This run uses the IHP SG13G2 PDK with a modified .lib file. The gates' delay, capacitance and power values were changed, so the results differ from those of the original IHP SG13G2. The other PDK files (.lef, .gds, wire RC) are unchanged.

==> src/rtl/sram_avalon_ctrl.sv <==
// Avalon-MM slave that turns single-word reads/writes into asynchronous SRAM bus cycles.
// Read/write strobe lengths, the post-read turnaround gap and the data width are parameters.
module sram_avalon_ctrl #(
    parameter int AW           = 18,
    parameter int DW           = 16,
    parameter int READ_CYCLES  = 2,
    parameter int WRITE_CYCLES = 2,
    parameter int TURNAROUND   = 1
) (
    input  logic               clk,
    input  logic               reset,
    input  logic [AW-1:0]      avs_address,
    input  logic               avs_read,
    input  logic               avs_write,
    input  logic [DW-1:0]      avs_writedata,
    input  logic [DW/8-1:0]    avs_byteenable,
    output logic               avs_waitrequest,
    output logic [DW-1:0]      avs_readdata,
    output logic               avs_readdatavalid,
    output logic [AW-1:0]      sram_addr,
    input  logic [DW-1:0]      sram_dq_read,
    output logic [DW-1:0]      sram_dq_write,
    output logic               sram_dq_en,
    output logic               sram_ce_n,
    output logic               sram_oe_n,
    output logic               sram_we_n,
    output logic [DW/8-1:0]    sram_be_n
);
    localparam int BW      = DW / 8;
    localparam int RW_MAX  = (READ_CYCLES > WRITE_CYCLES) ? READ_CYCLES : WRITE_CYCLES;
    localparam int CNT_MAX = (RW_MAX > TURNAROUND) ? RW_MAX : TURNAROUND;
    localparam int CW      = (CNT_MAX > 1) ? $clog2(CNT_MAX) : 1;

    localparam logic [CW-1:0] RD_INIT   = CW'(READ_CYCLES - 1);
    localparam logic [CW-1:0] WR_INIT   = CW'(WRITE_CYCLES - 1);
    localparam logic [CW-1:0] TURN_INIT = CW'((TURNAROUND > 0) ? TURNAROUND - 1 : 0);

    typedef enum logic [2:0] {
        S_IDLE  = 3'd0,
        S_READ  = 3'd1,
        S_TURN  = 3'd2,
        S_WRITE = 3'd3,
        S_WHOLD = 3'd4
    } state_t;

    state_t          state_q, state_d;
    logic [CW-1:0]   cnt_q, cnt_d;
    logic            cnt_last;
    logic            accept_wr, accept_rd;

    logic [AW-1:0]   addr_q, addr_d;
    logic [DW-1:0]   dq_write_q, dq_write_d;
    logic            dq_en_q, dq_en_d;
    logic            ce_n_q, ce_n_d;
    logic            oe_n_q, oe_n_d;
    logic            we_n_q, we_n_d;
    logic [BW-1:0]   be_n_q, be_n_d;
    logic [DW-1:0]   readdata_q, readdata_d;
    logic            rdv_q, rdv_d;

    // A simultaneous read and write is resolved in favour of the write.
    assign accept_wr = (state_q == S_IDLE) && avs_write;
    assign accept_rd = (state_q == S_IDLE) && avs_read && !avs_write;
    assign cnt_last  = (cnt_q == '0);

    always_ff @(posedge clk or posedge reset) begin
        if (reset) begin
            state_q    <= S_IDLE;
            cnt_q      <= '0;
            addr_q     <= '0;
            dq_write_q <= '0;
            dq_en_q    <= 1'b0;
            ce_n_q     <= 1'b1;
            oe_n_q     <= 1'b1;
            we_n_q     <= 1'b1;
            be_n_q     <= '1;
            readdata_q <= '0;
            rdv_q      <= 1'b0;
        end else begin
            state_q    <= state_d;
            cnt_q      <= cnt_d;
            addr_q     <= addr_d;
            dq_write_q <= dq_write_d;
            dq_en_q    <= dq_en_d;
            ce_n_q     <= ce_n_d;
            oe_n_q     <= oe_n_d;
            we_n_q     <= we_n_d;
            be_n_q     <= be_n_d;
            readdata_q <= readdata_d;
            rdv_q      <= rdv_d;
        end
    end

    always_comb begin
        state_d = state_q;
        cnt_d   = cnt_q;
        case (state_q)
            S_IDLE: begin
                if (accept_wr) begin
                    state_d = S_WRITE;
                    cnt_d   = WR_INIT;
                end else if (accept_rd) begin
                    state_d = S_READ;
                    cnt_d   = RD_INIT;
                end
            end
            S_READ: begin
                if (!cnt_last) begin
                    cnt_d = cnt_q - CW'(1);
                end else if (TURNAROUND > 0) begin
                    state_d = S_TURN;
                    cnt_d   = TURN_INIT;
                end else begin
                    state_d = S_IDLE;
                end
            end
            S_TURN: begin
                if (cnt_last) state_d = S_IDLE;
                else          cnt_d   = cnt_q - CW'(1);
            end
            S_WRITE: begin
                if (cnt_last) state_d = S_WHOLD;
                else          cnt_d   = cnt_q - CW'(1);
            end
            S_WHOLD: state_d = S_IDLE;
            default: state_d = S_IDLE;
        endcase
    end

    // Outputs are registered, so their next values follow the next state.
    always_comb begin
        ce_n_d     = 1'b1;
        oe_n_d     = 1'b1;
        we_n_d     = 1'b1;
        be_n_d     = '1;
        dq_en_d    = 1'b0;
        addr_d     = addr_q;
        dq_write_d = dq_write_q;
        readdata_d = readdata_q;
        rdv_d      = 1'b0;

        if (accept_wr || accept_rd) addr_d = avs_address;
        if (accept_wr) dq_write_d = avs_writedata;

        case (state_d)
            S_READ: begin
                ce_n_d = 1'b0;
                oe_n_d = 1'b0;
                be_n_d = '0;
            end
            S_WRITE: begin
                ce_n_d  = 1'b0;
                we_n_d  = 1'b0;
                dq_en_d = 1'b1;
                be_n_d  = accept_wr ? ~avs_byteenable : be_n_q;
            end
            S_WHOLD: begin
                ce_n_d  = 1'b0;
                dq_en_d = 1'b1;
                be_n_d  = be_n_q;
            end
            default: ;
        endcase

        if (state_q == S_READ && cnt_last) begin
            readdata_d = sram_dq_read;
            rdv_d      = 1'b1;
        end
    end

    assign avs_waitrequest   = reset || (state_q != S_IDLE);
    assign avs_readdata      = readdata_q;
    assign avs_readdatavalid = rdv_q;
    assign sram_addr         = addr_q;
    assign sram_dq_write     = dq_write_q;
    assign sram_dq_en        = dq_en_q;
    assign sram_ce_n         = ce_n_q;
    assign sram_oe_n         = oe_n_q;
    assign sram_we_n         = we_n_q;
    assign sram_be_n         = be_n_q;

endmodule

==> config.mk <==
export PLATFORM = ihp-sg13g2
export DESIGN_NAME = sram_avalon_ctrl
export DESIGN_NICKNAME = d
export VERILOG_FILES = /design/src/rtl/sram_avalon_ctrl.sv
export SDC_FILE = /design/constraint.sdc
export NUM_CORES = 1
export LEC_CHECK = 0
export CAP_MARGIN = 30
export CORE_ASPECT_RATIO = 1.75
export CORE_UTILIZATION = 56
export CTS_BUF_LIST = sg13g2_buf_2
export CTS_CLUSTER_SIZE = 8
export DETAILED_ROUTE_END_ITERATION = 10
export DONT_BUFFER_PORTS = 1
export HOLD_SLACK_MARGIN = 0.15
export LIB_FILES = /design/modified/sg13g2_stdcell_typ_1p20V_25C.lib
export PLACE_DENSITY_LB_ADDON = 0.15
export SLEW_MARGIN = 20
export SYNTH_ARGS = -nofsm -noshare
export SYNTH_HDL_FRONTEND = slang
export SYNTH_SLANG_ARGS = --single-unit
export TNS_END_PERCENT = 5
==> constraint.sdc <==
create_clock -name clk -period 1.75 [get_ports clk]
set_clock_uncertainty 0.05 [all_clocks]
set_input_delay 0.2625 -clock clk [delete_from_list [all_inputs] [get_ports clk]]
set_output_delay 0.2625 -clock clk [all_outputs]
set_load 0.02 [all_outputs]
==> ihp-sg13g2_excerpts/config.mk <==
# From ihp-sg13g2/config.mk (excerpt)
# The design's config.mk overrides what is set with ?=.
export DONT_USE_CELLS += \
sg13g2_lgcp_1 \
sg13g2_sighold \
sg13g2_slgcp_1 \
sg13g2_dfrbp_2
export MIN_ROUTING_LAYER    ?= Metal2
export MAX_ROUTING_LAYER    ?= Metal5
==> ihp-sg13g2_excerpts/tech.lef <==
# From ihp-sg13g2/lef/sg13g2_tech.lef (excerpt)
LAYER Metal2
  TYPE ROUTING ;
  DIRECTION VERTICAL ;
  PITCH 0.48 ;
  WIDTH 0.20 ;
END Metal2
LAYER Metal3
  TYPE ROUTING ;
  DIRECTION HORIZONTAL ;
  PITCH 0.42 ;
  WIDTH 0.20 ;
END Metal3
LAYER Metal4
  TYPE ROUTING ;
  DIRECTION VERTICAL ;
  PITCH 0.48 ;
  WIDTH 0.20 ;
END Metal4
LAYER Metal5
  TYPE ROUTING ;
  DIRECTION HORIZONTAL ;
  PITCH 0.42 ;
  WIDTH 0.20 ;
END Metal5
# From ihp-sg13g2/lef/sg13g2_stdcell.lef (excerpt)
SITE CoreSite
  CLASS CORE ;
  SIZE 0.48 BY 3.78 ;
END CoreSite
==> ihp-sg13g2_excerpts/setRC.tcl <==
# From ihp-sg13g2/setRC.tcl (excerpt)
# Resistance in kohm and capacitance in pF, per um of wire. Final timing uses extracted values instead.
set_layer_rc -layer Metal2 -resistance 2.53519E-03 -capacitance 1.69121E-04
set_layer_rc -layer Metal3 -resistance 1.54329E-03 -capacitance 1.82832E-04
set_layer_rc -layer Metal4 -resistance 6.31424E-04 -capacitance 1.66454E-04
set_layer_rc -layer Metal5 -resistance 6.84051E-04 -capacitance 8.57431E-05
set_wire_rc -signal -resistance 2.07259E-03 -capacitance 1.73072E-04
set_wire_rc -clock -resistance 2.48603E-03 -capacitance 1.44812E-04
==> ihp-sg13g2_excerpts/modified/cells.lib <==
/* Modified .lib (not the original IHP SG13G2 values) */
/* An excerpt, not the whole library; the values are the modified ones that the flow read. It holds,
   for a selection of cell families, the type with the most instances after synthesis (run 1). It
   also covers part of the worst setup path after synthesis (run 1). Some of that path's arcs have
   their delay table, with only the index points near the path's slews and loads. Further tables are
   examples, with their first few index points only. Other cells, attributes and tables are omitted.
   */
/* /design/modified/sg13g2_stdcell_typ_1p20V_25C.lib (modified) */
library (sg13g2_stdcell_typ_1p20V_25C) {
  delay_model : table_lookup;
  capacitive_load_unit (1,pf);
  leakage_power_unit : "1pW";
  time_unit : "1ns";
  voltage_unit : "1V";
  nom_voltage : 1.2;
  power_lut_template (POWER_7x7ds1) {
    variable_1 : input_transition_time;
    variable_2 : total_output_net_capacitance;
  }
  lu_table_template (TIMING_DELAY_7x7ds1) {
    variable_1 : input_net_transition;
    variable_2 : total_output_net_capacitance;
  }
  power_lut_template (passive_POWER_7x1ds1) {
    variable_1 : input_transition_time;
  }
  cell (sg13g2_a221oi_1) {
    area : 14.5152;
    cell_leakage_power : 102.606;
    pin (Y) {
      direction : "output";
      function : "!((A1*A2)+(B1*B2)+C1)";
      timing () {
        related_pin : "A1";
        timing_sense : negative_unate;
        timing_type : combinational;
        cell_rise (TIMING_DELAY_7x7ds1) {
          index_1 ("0.0186, 0.0966");
          index_2 ("0.001, 0.0234");
          values ( \
            "0.0929073, 0.267395", \
            "0.117569, 0.293886" \
          );
        }
      }
    }
    pin (A1) {
      direction : "input";
      capacitance : 0.00261056;
      rise_capacitance : 0.0025883;
      fall_capacitance : 0.00263283;
    }
    pin (A2) {
      direction : "input";
      capacitance : 0.00264217;
      rise_capacitance : 0.00268467;
      fall_capacitance : 0.00259969;
    }
    pin (B1) {
      direction : "input";
      capacitance : 0.00257359;
      rise_capacitance : 0.00256626;
      fall_capacitance : 0.00258091;
    }
    pin (B2) {
      direction : "input";
      capacitance : 0.00265812;
      rise_capacitance : 0.00271502;
      fall_capacitance : 0.00260123;
    }
    pin (C1) {
      direction : "input";
      capacitance : 0.00251319;
      rise_capacitance : 0.00258137;
      fall_capacitance : 0.00244502;
    }
  }
  cell (sg13g2_and2_1) {
    area : 9.072;
    cell_leakage_power : 104.584;
    pin (X) {
      direction : "output";
      function : "(A*B)";
      timing () {
        related_pin : "A";
        timing_sense : positive_unate;
        timing_type : combinational;
        cell_rise (TIMING_DELAY_7x7ds1) {
          index_1 ("0.0186, 0.0966");
          index_2 ("0.001, 0.0234");
          values ( \
            "0.0662975, 0.135082", \
            "0.0984872, 0.168245" \
          );
        }
      }
    }
    pin (A) {
      direction : "input";
      capacitance : 0.00261884;
      rise_capacitance : 0.0026207;
      fall_capacitance : 0.00261696;
    }
    pin (B) {
      direction : "input";
      capacitance : 0.0026122;
      rise_capacitance : 0.00266718;
      fall_capacitance : 0.00255722;
    }
  }
  cell (sg13g2_buf_2) {
    area : 9.072;
    cell_leakage_power : 70.8025;
    pin (X) {
      direction : "output";
      function : "A";
      timing () {
        related_pin : "A";
        timing_sense : positive_unate;
        timing_type : combinational;
        cell_rise (TIMING_DELAY_7x7ds1) {
          index_1 ("0.0186, 0.0966");
          index_2 ("0.001, 0.0468");
          values ( \
            "0.0538256, 0.121154", \
            "0.0897681, 0.158134" \
          );
        }
      }
    }
    pin (A) {
      direction : "input";
      capacitance : 0.00206922;
      rise_capacitance : 0.00210377;
      fall_capacitance : 0.00203466;
    }
  }
  cell (sg13g2_dfrbpq_1) {
    area : 48.9888;
    cell_leakage_power : 326.73;
    pin (Q) {
      direction : "output";
      function : "IQ";
      timing () {
        related_pin : "CLK";
        timing_sense : non_unate;
        timing_type : rising_edge;
        cell_rise (TIMING_DELAY_7x7ds1) {
          index_1 ("0.0186, 0.0966, 0.174");
          index_2 ("0.001, 0.0234");
          values ( \
            "0.193827, 0.274729", \
            "0.240415, 0.32203", \
            "0.272244, 0.35371" \
          );
        }
      }
    }
    pin (CLK) {
      direction : "input";
      capacitance : 0.00224344;
      rise_capacitance : 0.00240517;
      fall_capacitance : 0.00205475;
      internal_power () {
        rise_power (passive_POWER_7x1ds1) {
          index_1 ("0.0186, 0.0966");
          values ( \
            "0.0123724, 0.0119398" \
          );
        }
      }
    }
    pin (D) {
      direction : "input";
      capacitance : 0.00114989;
      rise_capacitance : 0.00114172;
      fall_capacitance : 0.00115807;
    }
    pin (RESET_B) {
      direction : "input";
      capacitance : 0.00412019;
      rise_capacitance : 0.00412824;
      fall_capacitance : 0.00411349;
    }
    ff (IQ,IQN) {
      clear : "RESET_B'";
      clocked_on : "CLK";
      next_state : "D";
    }
  }
  cell (sg13g2_inv_1) {
    area : 5.4432;
    cell_leakage_power : 45.3623;
    pin (Y) {
      direction : "output";
      function : "!(A)";
      timing () {
        related_pin : "A";
        timing_sense : negative_unate;
        timing_type : combinational;
        cell_rise (TIMING_DELAY_7x7ds1) {
          index_1 ("0.0186, 0.0966");
          index_2 ("0.108, 0.18, 0.3");
          values ( \
            "0.408198, 0.663261, 1.08735", \
            "0.465213, 0.721341, 1.14459" \
          );
        }
      }
      internal_power () {
        related_pin : "A";
        rise_power (POWER_7x7ds1) {
          index_1 ("0.0186, 0.0966");
          index_2 ("0.001, 0.0234, 0.039");
          values ( \
            "0.00145764, 0.00187443, 0.0018687", \
            "0.0014572, 0.00164242, 0.00171601" \
          );
        }
      }
    }
    pin (A) {
      direction : "input";
      capacitance : 0.00255203;
      rise_capacitance : 0.00259809;
      fall_capacitance : 0.00250598;
    }
  }
  cell (sg13g2_mux2_1) {
    area : 18.144;
    cell_leakage_power : 169.974;
    pin (X) {
      direction : "output";
      function : "(!S*A0)+(S*A1)";
      timing () {
        related_pin : "A0";
        timing_sense : positive_unate;
        timing_type : combinational;
        cell_rise (TIMING_DELAY_7x7ds1) {
          index_1 ("0.0186, 0.0966");
          index_2 ("0.001, 0.0234, 0.039");
          values ( \
            "0.101869, 0.192928, 0.250164", \
            "0.147661, 0.239148, 0.296509" \
          );
        }
      }
      internal_power () {
        related_pin : "S";
        rise_power (POWER_7x7ds1) {
          index_1 ("0.0186, 0.0966");
          index_2 ("0.001, 0.0234, 0.039");
          values ( \
            "0.00825986, 0.00860621, 0.00863123", \
            "0.00817674, 0.00850552, 0.00855867" \
          );
        }
      }
    }
    pin (A0) {
      direction : "input";
      capacitance : 0.0020298;
      rise_capacitance : 0.0020608;
      fall_capacitance : 0.0019988;
    }
    pin (A1) {
      direction : "input";
      capacitance : 0.00210577;
      rise_capacitance : 0.00213664;
      fall_capacitance : 0.00207489;
    }
    pin (S) {
      direction : "input";
      capacitance : 0.00368673;
      rise_capacitance : 0.00372051;
      fall_capacitance : 0.00365294;
    }
  }
  cell (sg13g2_nand2_1) {
    area : 7.2576;
    cell_leakage_power : 62.5591;
    pin (Y) {
      direction : "output";
      function : "!(A*B)";
      timing () {
        related_pin : "A";
        timing_sense : negative_unate;
        timing_type : combinational;
        cell_fall (TIMING_DELAY_7x7ds1) {
          index_1 ("0.6408, 1.263, 2.5074");
          index_2 ("0.001, 0.0234");
          values ( \
            "0.100661, 0.315944", \
            "0.132919, 0.426268", \
            "0.178168, 0.57416" \
          );
        }
      }
    }
    pin (A) {
      direction : "input";
      capacitance : 0.00265506;
      rise_capacitance : 0.00269343;
      fall_capacitance : 0.00261668;
    }
    pin (B) {
      direction : "input";
      capacitance : 0.00273987;
      rise_capacitance : 0.00284835;
      fall_capacitance : 0.00263138;
    }
  }
  cell (sg13g2_nor2_1) {
    area : 7.2576;
    cell_leakage_power : 38.1448;
    pin (Y) {
      direction : "output";
      function : "!(A+B)";
      timing () {
        related_pin : "A";
        timing_sense : negative_unate;
        timing_type : combinational;
        cell_rise (TIMING_DELAY_7x7ds1) {
          index_1 ("0.0186, 0.0966");
          index_2 ("0.001, 0.0234");
          values ( \
            "0.0650192, 0.268021", \
            "0.101696, 0.316262" \
          );
        }
      }
    }
    pin (A) {
      direction : "input";
      capacitance : 0.00249336;
      rise_capacitance : 0.00246999;
      fall_capacitance : 0.00251673;
    }
    pin (B) {
      direction : "input";
      capacitance : 0.00239363;
      rise_capacitance : 0.00245407;
      fall_capacitance : 0.00233318;
    }
  }
  cell (sg13g2_o21ai_1) {
    area : 9.072;
    cell_leakage_power : 75.984;
    pin (Y) {
      direction : "output";
      function : "!((A1+A2)*B1)";
      timing () {
        related_pin : "A1";
        timing_sense : negative_unate;
        timing_type : combinational;
        cell_rise (TIMING_DELAY_7x7ds1) {
          index_1 ("0.0186, 0.0966, 0.174");
          index_2 ("0.001, 0.0234, 0.039");
          values ( \
            "0.0975886, 0.326495, 0.483237", \
            "0.139209, 0.373807, 0.530961", \
            "0.166271, 0.414297, 0.572027" \
          );
        }
      }
    }
    pin (A1) {
      direction : "input";
      capacitance : 0.00249495;
      rise_capacitance : 0.00256349;
      fall_capacitance : 0.0024264;
    }
    pin (A2) {
      direction : "input";
      capacitance : 0.00247204;
      rise_capacitance : 0.00261038;
      fall_capacitance : 0.00233371;
    }
    pin (B1) {
      direction : "input";
      capacitance : 0.00237513;
      rise_capacitance : 0.00244172;
      fall_capacitance : 0.00230853;
    }
  }
  cell (sg13g2_or2_2) {
    area : 10.8864;
    cell_leakage_power : 82.3783;
    pin (X) {
      direction : "output";
      function : "(A+B)";
      timing () {
        related_pin : "A";
        timing_sense : positive_unate;
        timing_type : combinational;
        cell_rise (TIMING_DELAY_7x7ds1) {
          index_1 ("0.0186, 0.0966");
          index_2 ("0.001, 0.0468, 0.078");
          values ( \
            "0.0892137, 0.185171, 0.243667", \
            "0.144883, 0.24187, 0.300344" \
          );
        }
      }
    }
    pin (A) {
      direction : "input";
      capacitance : 0.00265258;
      rise_capacitance : 0.00263992;
      fall_capacitance : 0.00266525;
    }
    pin (B) {
      direction : "input";
      capacitance : 0.00246632;
      rise_capacitance : 0.00252291;
      fall_capacitance : 0.00240972;
    }
  }
}
# results with the modified .lib
### The excerpt's cells in the synthesized netlist (run 1)

Cells by type
* dfrbpq_1: number 61, area of all instances 2988.3 um2
* mux2_1: number 43, area of all instances 780.2 um2
* inv_1: number 11, area of all instances 59.9 um2
* nand2_1: number 6, area of all instances 43.5 um2
* nor2_1: number 5, area of all instances 36.3 um2
* buf_2: number 3, area of all instances 27.2 um2
* o21ai_1: number 3, area of all instances 27.2 um2
* or2_2: number 2, area of all instances 21.8 um2
* a221oi_1: number 1, area of all instances 14.5 um2
* and2_1: number 1, area of all instances 9.1 um2
* other types (13): number 21, area of all instances 353.8 um2
* total: number 157, area of all instances 4361.8 um2

### Cell delays on the worst setup path before layout (run 1)

No wires, ideal clock.

* path kind: input -> output
* input arrival: 0.2625 ns

Arc by arc
* inv_1: pins A->Y, edges fall->rise, slew at the input 0.0000 ns, fanout 62, output load 0.2545 pF, cell delay 0.9129 ns, arrival at the output 1.1754 ns
* nand2_1: pins A->Y, edges rise->fall, slew at the input 1.3169 ns, fanout 1, output load 0.0200 pF, cell delay 0.3875 ns, arrival at the output 1.5629 ns

* arrival time: 1.5629 ns
* required time: 1.4375 ns
* setup slack: -0.1254 ns

# results with the modified .lib
==> qor.yml, run 1 <==
drc: 0
syn_area_per_cell_um2: 27.8
rsz0062_at_grt: "no"
seq_area_um2: 2990
crit_path_end_kind: "flip-flop"
synthMuxAreaShare_pct: 21.1
arrival_ps: 1540
layout-drive-gt1-share_pct: 13.3
ys_types: 23
mostFrequentLayoutCell: "dfrbpq_1"
slew-limit-headroom_pct: 91.8
synth_area_um2: 4360
routed_wl_mm: 8.50
yosys.area_share.simple_pct: 5.07
setup_viol: 0
slew_viol_final: 0
cts_tree: "done"
critPathLaunchType: "flip-flop"
hold_viol: 0
gp_congestion: 0.574
grt_pass1_vias: 1553
vias: 1452
maxCapViolCount: 0
cts_sinks: 61
die_h_um: 152
r2r_slack_ps: 280
io_pins: 114
grtUsageTotal_pct: 7.96
crit_path_end: "sram_addr[11]"
period_share_pct: 83.8
cts_setup_buffers: 0
grt-ovfl-total: 0
design_power_total_mw: 5.20
nWellTaps: 0
multi_input_area_um2: 1200
r2r_end: "sram_addr[11]"
leakage_nw: 102
ant_nets: 0
nets: 295
syn_inst: 157
clock_latency_ps: 270
synth-seq-area-share_pct: 68.5
status: "finished with violations"
violations: "fanout limit"
ctsHtreeMaxLevel: 4
vias_per_cell: 6.05
antennaDiodeCount: 0
cts_root_buf: "buf_2"
path_clk_slew_ps: 40
synth_top_cell_by_area: "dfrbpq_1"
grt_start_max_net_pins: 17
cts_resized: 0
firstDrtPassIters: 4
cts_buffers: 17
antenna_found_initial: 0
critPathRequiredTime_ps: 1820
port_buffers: 0
ir_drop_mv: 7.52
drt_iter0_markers: 72
hpwl_mm: 6.33
yosysWarnings: 1
clock.fmax_ghz: 0.682
synth_area_leaders: "dfrbpq_1, mux2_1, mux2_2"
worst_pin_slew_ps: 206
synth_compound_area_share_pct: 1.41
rows: 30
final_cell_mix: "dfrbpq_1, dlygate4sd3_1, mux2_1, buf_2, buf_1"
coreArea_um2: 7510
cts_buffer_depth: 2
hold_buffers: 51
area_growth_pct: 24.0
synth_seq_cells: 61
rr_worst_depth: 5
drv_fanout: 1
p_per_area_nw_per_um2: 961
fillers: 272
worstSetupStartpoint: "state_q[1]"
path_max_fanout: 8
synth_top_area_share_pct: 68.5
crit_type: "reg -> reg"
synth_comb_area_leader: "multiplexers"
rr_startpoint: "state_q[1]"
syn-num-nets: 213
die_area_um2: 15400
initial_core_util_pct: 58.1
grt_pass1_wl_mm: 12.6
min_period_ps: 1470
hp-class: "in -> reg"
synth_xor_area_share_pct: 0
fp.dieW_um: 102
holdWs_ps: 186
fin_tns_setup_ps: 0
wire_per_inst_um: 35.4
-- power by group --
| part | switching [mW] | internal (mW) | total [mW] |
|---|---|---|---|
| sequential | 0.654 | 3.18 | 3.84 |
| combinational | 0.332 | 0.607 | 0.939 |
| clock | 0.255 | 0.168 | 0.423 |
-- synth_stat cells --
master     n
inv_1     11
buf_2      3
buf_4      1
or2_1      1
a22oi_1    1
a221oi_1   1
or3_2      1
nand2_1    6
nand2b_2   1
a21oi_1    1
nand3b_1   1
o21ai_1    3
mux2_1    43
nor3_1     2
buf_16     1
nor2b_1    1
and2_1     1
buf_8      1
dfrbpq_1  61
nor2_1     5
mux2_2     7
or2_2      2
nor3_2     2
-- state kept, by name, summed over array words and instances, names as in the netlist --
name,count
state_q,3
cnt_q,1
sram_dq_en,1
sram_be_n,2
sram_dq_write,16
sram_oe_n,1
avs_readdatavalid,1
avs_readdata,16
sram_we_n,1
sram_addr,18
sram_ce_n,1
-- kinds of logic (layout without fill, tap and decap cells) --
kind of cell,Yosys count,in the layout
AOI/OAI and AO/OA,6,6
buffers and inverters,17,100
DFF,61,61
muxes,50,50
and+or+nand+nor,23,23
-- routing by layer --
metal	wire, um	track usage (%)	share of wire, %	vias to the layer above
Metal3	3390	10.8	40	13
Metal4	76	0.0939	0.89	0
Metal1	-	-	-	748
Metal2	5040	22.6	59	691
Metal5	0	0	0	-
-- per-stage QoR --
| step | util [%] | worst slack [ps] | std cells | cell area [um2] |
|---|---|---|---|---|
| detailed placement | 58.2 | 311 | 167 | 4370 |
| global placement | 58.2 | 383 | 167 | 4370 |
| global route | 72.0 | 160 | 240 | 5410 |
| finish | 72.0 | 283 | 240 | 5410 |
| floorplan | - | 426 | 157 | 4360 |
| CTS | 71.5 | 282 | 238 | 5370 |
-- worst max-delay path: stages (launching register included) --
cell	delay, ps
dfrbpq_1	300
nor3_2	220
nand2_1	180
buf_1	180
buf_1	170
mux2_1	220
-- layout make-up --
cell class              instances  area share [%]
multi-input cells              79            22.2
clock buffers                  17            2.85
repair buffers                 69            18.2
inverters                      11            1.14
flip-flops and latches         61            55.3
clock inverters                 3           0.302
-- worst min path at each step --
stage / startpoint / endpoint / slack [ps] / cells after the start
detailed placement: sram_be_n[1] / sram_be_n[1] / 300 / 2
finish: avs_byteenable[1] / sram_be_n[1] / 190 / 2
global placement: sram_be_n[1] / sram_be_n[1] / 290 / 2
floorplan: sram_be_n[0] / sram_be_n[0] / 270 / 2
CTS: avs_byteenable[0] / sram_be_n[0] / 160 / 2
global route: avs_byteenable[1] / sram_be_n[1] / 170 / 2
Power figures use the tool's default switching activity.
==> inputs of run 2 (changes only) <==
Settings changed: ABC_AREA set to 1, CORE_UTILIZATION 56 to 62.
Clock period 1.75 ns to 1.35 ns, I/O delays scaled along.
# results with the modified .lib
==> qor.yml, run 2 <==
status: "finished with violations"
violations: "fanout limit"
hp-class: "in -> async"
maxCapViolCount: 0
cts_buffer_depth: 2
grt_start_max_net_pins: 17
min_period_ps: 1260
port_buffers: 0
hold_viol: 0
path_clk_slew_ps: 50
clock_latency_ps: 270
initial_core_util_pct: 64.6
rsz0062_at_grt: "yes"
setup_viol: 0
fin_tns_setup_ps: 0
antennaDiodeCount: 0
critPathLaunchType: "flip-flop"
drt_iter0_markers: 77
ant_nets: 0
layout-drive-gt1-share_pct: 5.77
preCtsSetupSlack_ps: 108
wire_per_inst_um: 26.6
clock.fmax_ghz: 0.795
vias_per_cell: 5.48
r2r_slack_ps: 90
setup_slack_ps: 92.8
rows: 29
slew_viol_final: 0
grt_pass1_vias: 2099
io_pins: 114
syn_area_per_cell_um2: 16.8
synth_seq_cells: 61
rr_worst_depth: 5
routed_wl_mm: 9.67
drc: 0
leakage_nw: 71.4
nWellTaps: 0
r2r_end: "sram_addr[3]"
critPathRequiredTime_ps: 1380
firstDrtPassIters: 4
synth_area_leaders: "dfrbpq_1, nand2_1, o21ai_1"
grt_pass1_wl_mm: 14.8
nets: 419
synth.most_common_cell: "inv_1"
rr_startpoint: "state_q[1]"
syn_inst: 269
die_h_um: 148
coreArea_um2: 7000
mostFrequentLayoutCell: "inv_1"
synthFlopType: "dfrbpq_1"
ir_drop_mv: 11.5
ctsHtreeMaxLevel: 4
syn-num-nets: 325
grt-ovfl-total: 0
crit_path_end_kind: "flip-flop"
path_max_fanout: 8
drv_fanout: 1
ys_types: 14
synth_top_area_share_pct: 66.1
vias: 1993
arrival_ps: 1290
largest_register_ff_count: 18
fp.dieW_um: 99.5
slew-limit-headroom_pct: 90.6
worst_pin_slew_ps: 235
yosysWarnings: 1
synth_area_um2: 4520
cts_sinks: 61
synth_top_cell_by_area: "dfrbpq_1"
gp_congestion: 0.530
synth-seq-area-share_pct: 66.1
hpwl_mm: 6.48
grtUsageTotal_pct: 9.70
crit_type: "reg -> reg"
synth_commonest_cells: "inv_1, nand2_1, dfrbpq_1"
antenna_found_initial: 0
cts_buffers: 17
die_area_um2: 14700
cts_root_buf: "buf_2"
cts_resized: 0
cts_tree: "done"
period_share_pct: 93.1
p_per_area_nw_per_um2: 1150
final_cell_mix: "inv_1, nand2_1, dfrbpq_1, dlygate4sd3_1, o21ai_1"
area_growth_pct: 26.3
design_power_total_mw: 6.56
[run 2: cell type report]
type,count,area [um2]
Sequential cell,61,2990
Clock inverter,3,16.3
Inverter,68,372
Fill cell,248,1290
Multi-Input combinational cell,129,1060
Timing Repair Buffer,86,1120
Clock buffer,17,154
[run 2: worst max path at each step]
stage | cells past startpoint | to | startpoint
3_5_place_dp | 5 | sram_addr[3] | state_q[1]
2_1_floorplan | 2 | avs_waitrequest | reset
3_3_place_gp | 5 | sram_addr[5] | state_q[1]
5_1_grt | 5 | sram_addr[3] | state_q[1]
6_report | 5 | sram_addr[3] | state_q[1]
4_1_cts | 4 | sram_dq_write[8] | state_q[1]
[run 2: where the power goes]
part	internal, mW	switching, mW	total (mW)
clock network	0.218	0.343	0.560
logic	0.471	0.685	1.16
registers	4.07	0.772	4.85
total	4.76	1.80	6.56
[run 2: logic make-up (layout without fill, tap and decap cells)]
family                 after synthesis  count (layout)  synth area share (%)
AO/OA/AOI/OAI                       55              55                  11.2
buffers and inverters               79             174                  10.4
flip-flops                          61              61                  66.1
AND/OR/NAND/NOR                     74              74                  12.2
[run 2: through the flow]
stage	utilization [%]	area (um2)	cells	hold slack [ps]
floorplan	-	4520	269	259
global placement	66.1	4630	286	276
detailed placement	66.1	4630	286	285
CTS	81.2	5680	360	208
global route	81.6	5710	364	229
finish	81.6	5710	364	219
[run 2: layer usage]
metal	track usage (%)	routed length, um
Metal5	0	0
Metal2	27.0	5890
Metal4	0	157
Metal3	13.2	3630
[run 2: worst max-delay path, stage by stage, from the launching register on]
cell and delay, ps:
dfrbpq_1 250, nor2_2 170, nand3_1 150, buf_2 140, buf_1 130, o21ai_1 180
[run 2: repair_timing]
action | 4_1_cts | 5_1_grt
endpoints found under the hold margin | 54 | 0
hold buffers | 54 | 0
setup endpoints to repair | 0 | 23
setup buffers | 0 | 4
==> inputs of run 3 (changes only) <==
Settings changed: CORE_UTILIZATION 62 to 49, REMOVE_ABC_BUFFERS set to 1.
# results with the modified .lib
==> qor.yml, run 3 (synthesis results as in run 2) <==
arrival_ps: 1250
critPathTopFamily: "buffers and inverters"
routed_wl_mm: 9.20
design_power_total_mw: 6.52
ctsHtreeMaxLevel: 4
switching_power_mw: 1.75
drv_fanout: 1
die_area_um2: 17400
period_share_pct: 88.8
antennaDiodeCount: 0
rsz0062_at_grt: "no"
timing.critical_path.buf_inv: 3
mostFrequentLayoutCell: "inv_1"
min_path_cells: 4
hp-start: "avs_write"
cts_root_buf: "buf_2"
cts_buffers: 17
grt_pass1_wl_mm: 14.2
grt_pass1_vias: 1995
drt_iter0_markers: 115
design_area_um2: 5720
r2r_slack_ps: 150
drc: 0
slew_viol_final: 0
nWellTaps: 0
setup_slack_ps: 151
initial_core_util_pct: 50.3
clock_latency_ps: 280
p_clk_share_pct: 8.4
crit_path_end_kind: "flip-flop"
antenna_found_initial: 0
grt_start_max_net_pins: 17
crit_chain: "nor2_2 > buf_1 > nand3_1 > buf_1 > buf_1 > o21ai_1"
clock.fmax_ghz: 0.834
fp.dieW_um: 108
p_per_area_nw_per_um2: 1140
wire_per_inst_um: 25.2
final_cell_mix: "inv_1, nand2_1, dfrbpq_1, dlygate4sd3_1, o21ai_1"
path_max_fanout: 8
cts_buffer_depth: 2
die_h_um: 162
largest_register_ff_count: 18
port_buffers: 0
firstDrtPassIters: 4
cts_tree: "done"
setup_viol: 0
swShare_pct: 26.8
io_pins: 114
post_dp_cell_area_um2: 4670
hold-path-endpoint: "sram_addr[12]"
path_clk_slew_ps: 50
seq_power_share_pct: 74.3
nets: 420
vias: 1966
coreArea_um2: 8980
rows: 33
rr_startpoint: "state_q[1]"
min_period_ps: 1200
preCtsSetupSlack_ps: 183
crit_top_cell: "buf_1"
maxCapViolCount: 0
crit_type: "reg -> reg"
power_frac_comb_pct: 17.3
grt-ovfl-total: 0
critPathLaunchType: "flip-flop"
grtUsageTotal_pct: 7.80
status: "finished with violations"
holdWs_ps: 181
hpwl_mm: 6.88
ir_drop_mv: 15.0
cts_sinks: 61
slew-limit-headroom_pct: 90.6
leakage_nw: 136
critPathRequiredTime_ps: 1400
crit_slowest_cell: "dfrbpq_1"
violations: "fanout limit"
ant_nets: 0
worst_pin_slew_ps: 235
hp-class: "in -> reg"
area_growth_pct: 26.5
rr_worst_depth: 6
hold_viol: 0
max_stage_delay_ps: 240
r2r_end: "sram_dq_write[10]"
layout-drive-gt1-share_pct: 6.85
cellInternalPower_mw: 4.77
gp_congestion: 0.534
vias_per_cell: 5.39
==> run 3: changes by cell type in the layout (fill, tap and decap cells not counted), sizes merged <==
cell and change:
buf +2, dlygate4sd3 -1
==> run 3: what timing repair did <==
item                                   in CTS  in global routing
setup endpoints to repair                   0                  1
gates resized for setup                     0                  0
setup buffers                               0                  1
endpoints found under the hold margin      53                  0
hold buffers                               53                  0
==> run 3: layout make-up <==
class,count,area [um2]
multi-input combinational,129,1060
clock buffer,17,154
inverter,68,370
timing repair buffer,87,1120
clock inverter,3,16.3
fill,430,3270
sequential,61,2990
==> run 3: worst max-delay path by stage <==
| stage | depth (start not counted) | slack, ps | endpoint | from |
|---|---|---|---|---|
| 2_1_floorplan | 2 | -430 | avs_waitrequest | reset |
| 3_3_place_gp | 5 | 230 | avs_readdata[11] | state_q[0] |
| 3_5_place_dp | 4 | 180 | avs_readdata[9] | state_q[1] |
| 4_1_cts | 5 | 160 | avs_readdata[9] | state_q[0] |
| 5_1_grt | 5 | 8 | avs_readdata[12] | state_q[0] |
| 6_report | 6 | 150 | sram_dq_write[10] | state_q[1] |
==> run 3: worst register-to-register path, stage delays in order (launching register included) <==
cell	delay, ps
dfrbpq_1	240
nor2_2	130
buf_1	100
nand3_1	70
buf_1	140
buf_1	130
o21ai_1	150
==> run 3: power groups by stage <==
stage	clock network [mW]	logic (mW)	registers, mW
after floorplan	0	0.717	4.72
after detailed placement	0	1.02	4.90
after global placement	0	0.979	4.90
final	0.549	1.13	4.84
after CTS	0.570	1.11	4.87
after global routing	0.644	1.31	4.93
==> run 3: metal layers <==
metal / routed length [um] / global-route usage (%) / up-vias
Metal1: - / - / 1050
Metal2: 5350 / 21.0 / 891
Metal3: 3720 / 11.1 / 25
Metal4: 129 / 0 / 0
Metal5: 0 / 0 / -
==> run 3: through the flow <==
stage | setup TNS [ps] | instances | utilization, %
after global routing | 0 | 365 | 63.6
after global placement | 0 | 291 | 52.0
after detailed placement | 0 | 291 | 52.0
after CTS | 0 | 364 | 63.6
after floorplan | -25590 | 258 | -
final | 0 | 365 | 63.6
